===== config.mk =====
export PLATFORM = asap7
export DESIGN_NAME = sync_sample_gen
export DESIGN_NICKNAME = d
export VERILOG_FILES = /design/src/rtl/sync_sample_gen.sv
export SDC_FILE = /design/constraint.sdc
export NUM_CORES = 1
export LEC_CHECK = 0
export BUFFER_PORTS_ARGS = -buffer_cell BUFx3_ASAP7_75t_R
export CAP_MARGIN = 20
export CORE_MARGIN = 2.5
export CORE_UTILIZATION = 55
export CORNER = TC
export CTS_CLUSTER_DIAMETER = 40
export CTS_CLUSTER_SIZE = 28
export DETAILED_ROUTE_END_ITERATION = 10
export PLACE_DENSITY = 0.78
export SLEW_MARGIN = 20
export SYNTH_ARGS = -nofsm -noshare
export SYNTH_HDL_FRONTEND = slang
export SYNTH_SLANG_ARGS = --single-unit

===== constraint.sdc =====
# times in ps, capacitances in fF
create_clock -name clk -period 370 [get_ports clk]
set_clock_uncertainty 20 [all_clocks]
set_input_delay 18.5 -clock clk [delete_from_list [all_inputs] [get_ports clk]]
set_output_delay 18.5 -clock clk [all_outputs]
set_load 0.5 [all_outputs]

===== src/rtl/sync_sample_gen.sv =====
// rtl/sync_sample_gen.sv - synchronous sampling strobe generator locked to line-frequency zero crossings
module sync_sample_gen #(
  parameter int M_W     = 13,
  parameter int IDX_W   = 10,
  parameter int M_MIN   = 16,
  parameter int TO_W    = 23,
  parameter int TIMEOUT = 4194304
) (
  input  logic             clk,
  input  logic             rst_n,
  input  logic             freq_in,
  input  logic [M_W-1:0]   M,
  output logic             sample_stb,
  output logic [IDX_W-1:0] sample_idx,
  output logic             cycle_done,
  output logic             cycle_short,
  output logic             locked,
  output logic             sig_lost
);

  typedef enum logic [1:0] {IDLE, RUN, HOLD} state_t;

  localparam logic [TO_W-1:0]  TO_MAX   = TO_W'(TIMEOUT);
  localparam logic [TO_W-1:0]  TO_LAST  = TO_W'(TIMEOUT - 1);
  localparam logic [IDX_W-1:0] IDX_PREV = {{(IDX_W-1){1'b1}}, 1'b0};

  state_t           state, state_n;
  logic             sync1, sync2, sync3;
  logic             zc, m_ok, to_hit, div_last;
  logic [M_W-1:0]   div_reg, div_reg_n, div_cnt, div_cnt_n;
  logic [IDX_W-1:0] idx_n;
  logic [TO_W-1:0]  to_cnt, to_cnt_n;
  logic             stb_n, done_n, short_n, locked_n, lost_n;

  // sync1/sync2 form the synchronizer; sync3 remembers the previous level for edge detection
  always_ff @(posedge clk or negedge rst_n) begin
    if (!rst_n) begin
      sync1 <= 1'b0;
      sync2 <= 1'b0;
      sync3 <= 1'b0;
    end else begin
      sync1 <= freq_in;
      sync2 <= sync1;
      sync3 <= sync2;
    end
  end

  assign zc       = sync2 & ~sync3;
  assign m_ok     = (M >= M_W'(M_MIN));
  assign to_hit   = !zc && (to_cnt == TO_LAST);
  assign div_last = (div_cnt == div_reg - 1'b1);

  always_ff @(posedge clk or negedge rst_n) begin
    if (!rst_n) begin
      state       <= IDLE;
      div_reg     <= '0;
      div_cnt     <= '0;
      sample_idx  <= '0;
      to_cnt      <= '0;
      sample_stb  <= 1'b0;
      cycle_done  <= 1'b0;
      cycle_short <= 1'b0;
      locked      <= 1'b0;
      sig_lost    <= 1'b0;
    end else begin
      state       <= state_n;
      div_reg     <= div_reg_n;
      div_cnt     <= div_cnt_n;
      sample_idx  <= idx_n;
      to_cnt      <= to_cnt_n;
      sample_stb  <= stb_n;
      cycle_done  <= done_n;
      cycle_short <= short_n;
      locked      <= locked_n;
      sig_lost    <= lost_n;
    end
  end

  // Priority: zero crossing, then loss-of-signal timeout, then regular strobe timing
  always_comb begin
    state_n   = state;
    div_reg_n = div_reg;
    div_cnt_n = div_cnt;
    idx_n     = sample_idx;
    to_cnt_n  = zc ? '0 : ((to_cnt == TO_MAX) ? to_cnt : to_cnt + 1'b1);
    stb_n     = 1'b0;
    done_n    = 1'b0;
    short_n   = 1'b0;
    locked_n  = locked;
    lost_n    = sig_lost;

    if (zc) begin
      if (state == RUN) begin
        short_n  = 1'b1;
        locked_n = 1'b0;
      end
      if (m_ok) begin
        state_n   = RUN;
        div_reg_n = M;
        div_cnt_n = '0;
        idx_n     = '0;
        stb_n     = 1'b1;
        lost_n    = 1'b0;
        if (state == HOLD) locked_n = 1'b1;
      end else begin
        state_n  = IDLE;
        locked_n = 1'b0;
      end
    end else if (to_hit) begin
      lost_n   = 1'b1;
      locked_n = 1'b0;
      state_n  = IDLE;
    end else if (state == RUN) begin
      if (div_last) begin
        div_cnt_n = '0;
        idx_n     = sample_idx + 1'b1;
        stb_n     = 1'b1;
        if (sample_idx == IDX_PREV) begin
          done_n  = 1'b1;
          state_n = HOLD;
        end
      end else begin
        div_cnt_n = div_cnt + 1'b1;
      end
    end
  end

endmodule


==> reports/metrics.yaml, run 1 <==
clkLatencyLatePin_ps: 65
cts_buffers: 9
rows: 38
die_h_um: 15.56
arrival_ps: 452
syn2layout_area_growth_pct: 31.46
crit_type: "reg2reg"
final_cell_mix: "BUFx3 (99), DFFASRHQNx1 (69), TIEHIx1 (69)"
htreeDepth: 3
clk_pin_slew_ps: 37
dr_total_vias: 4860
syn_inst: 422
netlist-cell-type-count: 37
die_area_um2: 242.0
min_period_ps: 412.6
grt_util_all_layers_pct: 6.523
vdd_ir_drop_max_mv: 3.298
drtAntennaViolNets: 0
slew_headroom_pct: 61.89
required_ps: 409
drv_slew: 0
dr.pass1.iters: 4
grt_pass1_wl_um: 2130
end_kind: "flip-flop"
antenna_cells: 0
finalCritPeriodShare_pct: 111.5
final_nets: 662
m4_length_um: 100
violations: "setup timing"
synth_seq_cells: 69
fin_ws_ps: -42.63
hold_viol_final: 0
p_leak_uw: 0.06414
wl_per_cell_um: 1.821
setup_violations: 25
yosysSeqAreaShare_pct: 42.66
first_iter_violations: 104
root_buffer: "BUFx2"
core_area_um2: 107.5
wirelength_m2_um: 433
timing.fmax_mhz: 2423
routed-wl-m3_um: 748
grt_pass1_vias: 4565
place_area_um2: 73.16
gr-total-overflow: 0
largest_reg_flops: 23
place_hpwl_um: 914.6
grt_setup_unrepaired: "yes"
cts_sinks: 69
dp_cells: 640
cts_tree: "built"
io_pins: 31
avgSynthCellArea_um2: 0.1453
grt_max_degree: 70
io_buffers: 30
final_cell_area_um2: 80.60
cap_violations: 0
drive_above_1_share_pct: 42.86
synth.yosys.warnings: 1
critPathLaunchType: "flip-flop"
layoutNonFillerInstCount: 727
vias_per_cell: 6.685
dp_slack_ps: -49.70
final_common_cell: "BUFx3"
cp_max_fo: 8
drc: 0
pwr_density_cell_nw_per_um2: 7489
routed_wl_um: 1324
tightest_slew_ps: 121.9
start_util_pct: 57.04
netlist_area_um2: 61.31
place.gp.congestion: 0.5544
die_w_um: 15.56
hold_class: "in2reg"
outcome: "finished, violations left"
cts_max_path_buffers: 2
==> routing by layer <==
metal | share of wire, % | vias to the layer above | global-route usage [%]
M1 | - | 1836 | -
M2 | 33 | 2710 | 12.65
M3 | 56 | 275 | 15.37
M4 | 7.6 | 39 | 1.155
M5 | 3.1 | 0 | 1.992
M6 | 0 | 0 | 0
M7 | 0 | - | 0
==> cells in the mapped netlist, drive strengths merged <==
cell / number / area share [%]
NOR3: 4 / 1.0
XNOR2: 16 / 4.2
NAND2: 36 / 5.3
OAI21: 14 / 2.7
AND4: 8 / 1.4
OAI22: 6 / 1.4
AO21: 23 / 3.3
NAND3: 5 / 1.3
OR2: 19 / 2.8
OR4: 17 / 2.9
OR3: 28 / 4.0
OR5: 6 / 1.1
OA211: 4 / 0.76
OA22: 1 / 0.24
AOI211: 4 / 1.1
NOR2: 20 / 2.9
XOR2: 14 / 3.7
TIEHI: 1 / 0.071
INV: 31 / 2.3
AND5: 6 / 1.1
OA21: 10 / 1.7
BUF: 19 / 2.9
AND2: 24 / 3.6
AOI21: 6 / 1.1
AO33: 1 / 0.24
DFFASRHQN: 69 / 43
AND3: 30 / 4.3
==> cell type report <==
type	count	area, um^2
Clock inverter	2	0.1458
Inverter	31	1.414
Sequential cell	69	26.16
Clock buffer	14	1.560
Timing Repair Buffer	164	13.87
Tap cell	76	2.216
Tie cell	69	3.018
Fill cell	527	26.89
Multi-Input combinational cell	302	32.22
==> where the power goes <==
group          internal [uW]  switching, uW  total (uW)  leakage [uW]
Combinational            136            114         250        0.0513
Sequential               180           21.9         202        0.0108
Clock                   73.7           77.9         152       0.00203
Total                    390            213         604        0.0641
==> critical path, stage by stage, from the launching register on <==
cell and delay (ps):
DFFASRHQNx1 71, BUFx3 29, XOR2x2 28, OR4x1 37, OA211x2 36, OR4x1 38, OR4x2 57, BUFx6f 28
OA211x2 31, OR3x1 29
==> path summary, 6_finish.rpt <==
| kind | from | end | slack (ps) | cells after the start |
|---|---|---|---|---|
| max | div_reg[3] | sample_idx[5] | -43 | 9 |
| min | M[2] | div_reg[2] | 8 | 6 |
| max reg2reg | div_reg[3] | sample_idx[5] | -43 | 9 |
| min reg2reg | sync1 | sync2 | 25 | 1 |
| max in group asynchronous | rst_n | to_cnt[0] | 268 | 6 |
| min in group asynchronous | rst_n | sample_idx[1] | 12 | 6 |
==> per-stage QoR <==
step	setup TNS [ps]	hold slack, ps	total power, uW	util, %
3_3_place_gp	-503.8	2.654	431.3	68.07
4_1_cts	-425.9	2.088	600.7	74.66
3_5_place_dp	-615.5	2.665	434.9	68.07
2_1_floorplan	-390.3	-22.66	369.7	-
5_1_grt	-658.2	3.880	623.3	74.99
6_report	-472.0	8.252	603.6	74.99
==> cells by family (layout without fill, tap and decap cells) <==
family	count (synthesis)	after routing	share of synthesized area (%)
and+or+nand+nor	203	203	31.65
DFF	69	69	42.66
other	1	69	0.07134
xor gates and xnor gates	30	30	7.872
buffers and inverters	50	211	5.184
AOI/OAI and AO/OA	69	69	12.56
==> timing repair <==
action                     4_1_cts  5_1_grt
setup endpoints to repair       27       29
pin swaps                       17       10
hold buffers                    59        1
hold endpoints to repair        83       15
setup buffers                    8        3
(Power assumes the default switching activity.)
==> run 2: changes to the inputs <==
- CORE_UTILIZATION: 55 -> 25
- PLACE_DENSITY: 0.78 -> not set
- SKIP_LAST_GASP: not set -> 1
- clock period: 370 -> 390 ps (I/O delays scaled with it)
==> run 2 against run 1 <==
Critical path depth did not move. Flip-flop and latch count did not move. Combinational power fell by 12%. Clock power fell by 9%. The run still ends with setup timing unresolved. Clock-buffer cell count fell by 1. First-iteration DRC count fell by 8.7%. Power fell by 8.5%.
==> reports/metrics.yaml, run 2 (synthesis results as in run 1) <==
outcome: "finished, violations left"
violations: "setup timing"
grt_max_degree: 70  # unchanged
clk_pin_slew_ps: 22  # -14 ps
required_ps: 414  # +5 ps
hold_class: "in2reg"
drive_above_1_share_pct: 39.55  # -3.3 points
drtAntennaViolNets: 0  # unchanged
io_pins: 31  # unchanged
gr-total-overflow: 0  # unchanged
worstRegToRegCells: 9  # unchanged
fin_ws_ps: -24.67  # +17.96 ps
core_area_um2: 240.2  # +120%
end_kind: "flip-flop"
grt_util_all_layers_pct: 3.846  # -2.7 points
grt_pass1_vias: 4530  # -0.77%
drv_slew: 0  # unchanged
power.total_uw: 552.2  # -8.5%
tightest_slew_ps: 110.6  # -11.38 ps
cts_buffers: 9  # unchanged
io_buffers: 30  # unchanged
cap_violations: 0  # unchanged
min_path_cells: 5  # -1
grt_setup_unrepaired: "yes"
timing.rr.start: "div_reg[3]"
min_period_ps: 414.7  # +2.039 ps
vias_per_cell: 6.264  # -6.3%
die_area_um2: 426.8  # +76%
p_leak_uw: 0.05963  # -7.0%
rows: 57  # +50%
holdPathEnd: "sync1"
place_area_um2: 73.10  # about the same
final_nets: 630  # -4.8%
cp_max_fo: 6  # -2
die_h_um: 20.66  # +33%
critPathLaunchType: "flip-flop"
r2r_end: "sample_idx[2]"
final_cell_mix: "BUFx3 (83), DFFASRHQNx1 (69), TIEHIx1 (69)"
largest_reg_flops: 23  # unchanged
timing.fmax_mhz: 2412  # -0.49%
dr_total_vias: 4579  # -5.8%
finalCritPeriodShare_pct: 106.3  # -5.2 points
dr.pass1.iters: 4  # unchanged
final.setup.tns_ps: -195.8  # +276.2 ps
die_w_um: 20.66  # +33%
cts_tree: "built"
root_buffer: "BUFx4"
timing.reg2reg.setup_slack_ps: -25  # +18 ps
vdd_ir_drop_max_mv: 1.788  # -46%
place_hpwl_um: 1000  # +9.4%
cts_max_path_buffers: 2  # unchanged
first_iter_violations: 95  # -8.7%
syn2layout_area_growth_pct: 28.37
hold_viol_final: 0  # unchanged
antenna_cells: 0  # unchanged
arrival_ps: 439  # -13 ps
place.gp.congestion: 0.5587  # +0.78%
crit_type: "reg2reg"
grt_pass1_wl_um: 2184  # +2.5%
final_cell_area_um2: 78.70  # -2.4%
routed_wl_um: 1345  # +1.6%
drc: 0  # unchanged
cts_sinks: 69  # unchanged
slew_headroom_pct: 65.45  # +3.6 points
htreeDepth: 3  # unchanged
final_common_cell: "BUFx3"
min_from: "freq_in"
wl_per_cell_um: 1.840  # +1.0%
pwr_density_cell_nw_per_um2: 7017  # -6.3%
setup_violations: 11  # -56%
clkLatencyLatePin_ps: 63  # -2 ps
start_util_pct: 25.53  # -32 points
[run 2: cell types whose count changed in the layout (fill, tap and decap cells not counted), sizes merged]
cell,change
BUF,-33
INV,-1
[run 2: routing by layer]
layer	part of all wire [%]	wire length, um	GRT usage [%]
M2	36	486	7.520
M3	55	745	8.582
M4	5.4	72	1.208
M5	3.0	41	1.201
M6	0	0	0
M7	0	0	0
[run 2: area by class of cell]
type	count	area (um^2)
Sequential cell	69	26.16
Multi-Input combinational cell	302	32.12
Inverter	31	1.414
Clock buffer	13	1.443
Tap cell	114	3.324
Timing Repair Buffer	132	11.15
Tie cell	69	3.018
Clock inverter	1	0.07290
Fill cell	1098	161.5
[run 2: through the flow]
stage	hold slack (ps)	worst slack, ps	cells	utilization, %
2_1_floorplan	-21.66	-21.16	490	-
3_3_place_gp	3.925	-24.53	666	30.44
3_5_place_dp	3.763	-26.72	666	30.44
4_1_cts	0.08677	-26.12	731	32.74
5_1_grt	0.4007	-29.55	731	32.77
6_report	2.729	-24.67	731	32.77
[run 2: worst max path at each step]
stage	from	end	slack, ps	cells past startpoint
floorplan	div_reg[2]	sample_idx[6]	-21	8
global placement	div_reg[3]	sample_idx[4]	-25	9
detailed placement	div_reg[3]	sample_idx[4]	-27	9
CTS	div_reg[3]	sample_idx[2]	-26	9
global route	div_reg[3]	sample_idx[2]	-30	9
finish	div_reg[3]	sample_idx[2]	-25	9
[run 2: worst max-delay path, cell delays in order, from the launching register on]
cell,delay (ps)
DFFASRHQNx1,68
BUFx3,29
XOR2x2,28
OR4x1,37
OA211x2,36
OR4x1,37
OR4x2,56
BUFx6f,26
OR4x1,41
NAND3x1,16
[run 2: what timing repair did]
item                                    CTS  global route
hold buffers                             46             0
endpoints found under the hold margin    83             0
pin swaps                                 9             3
endpoints found under the setup margin   20            17
setup buffers                             5             0
[run 2: power breakdown]
| part | switching [uW] | internal (uW) |
|---|---|---|
| combinational | 103 | 119 |
| sequential | 21.6 | 172 |
| clock | 71.1 | 66.7 |
| total | 195 | 357 |
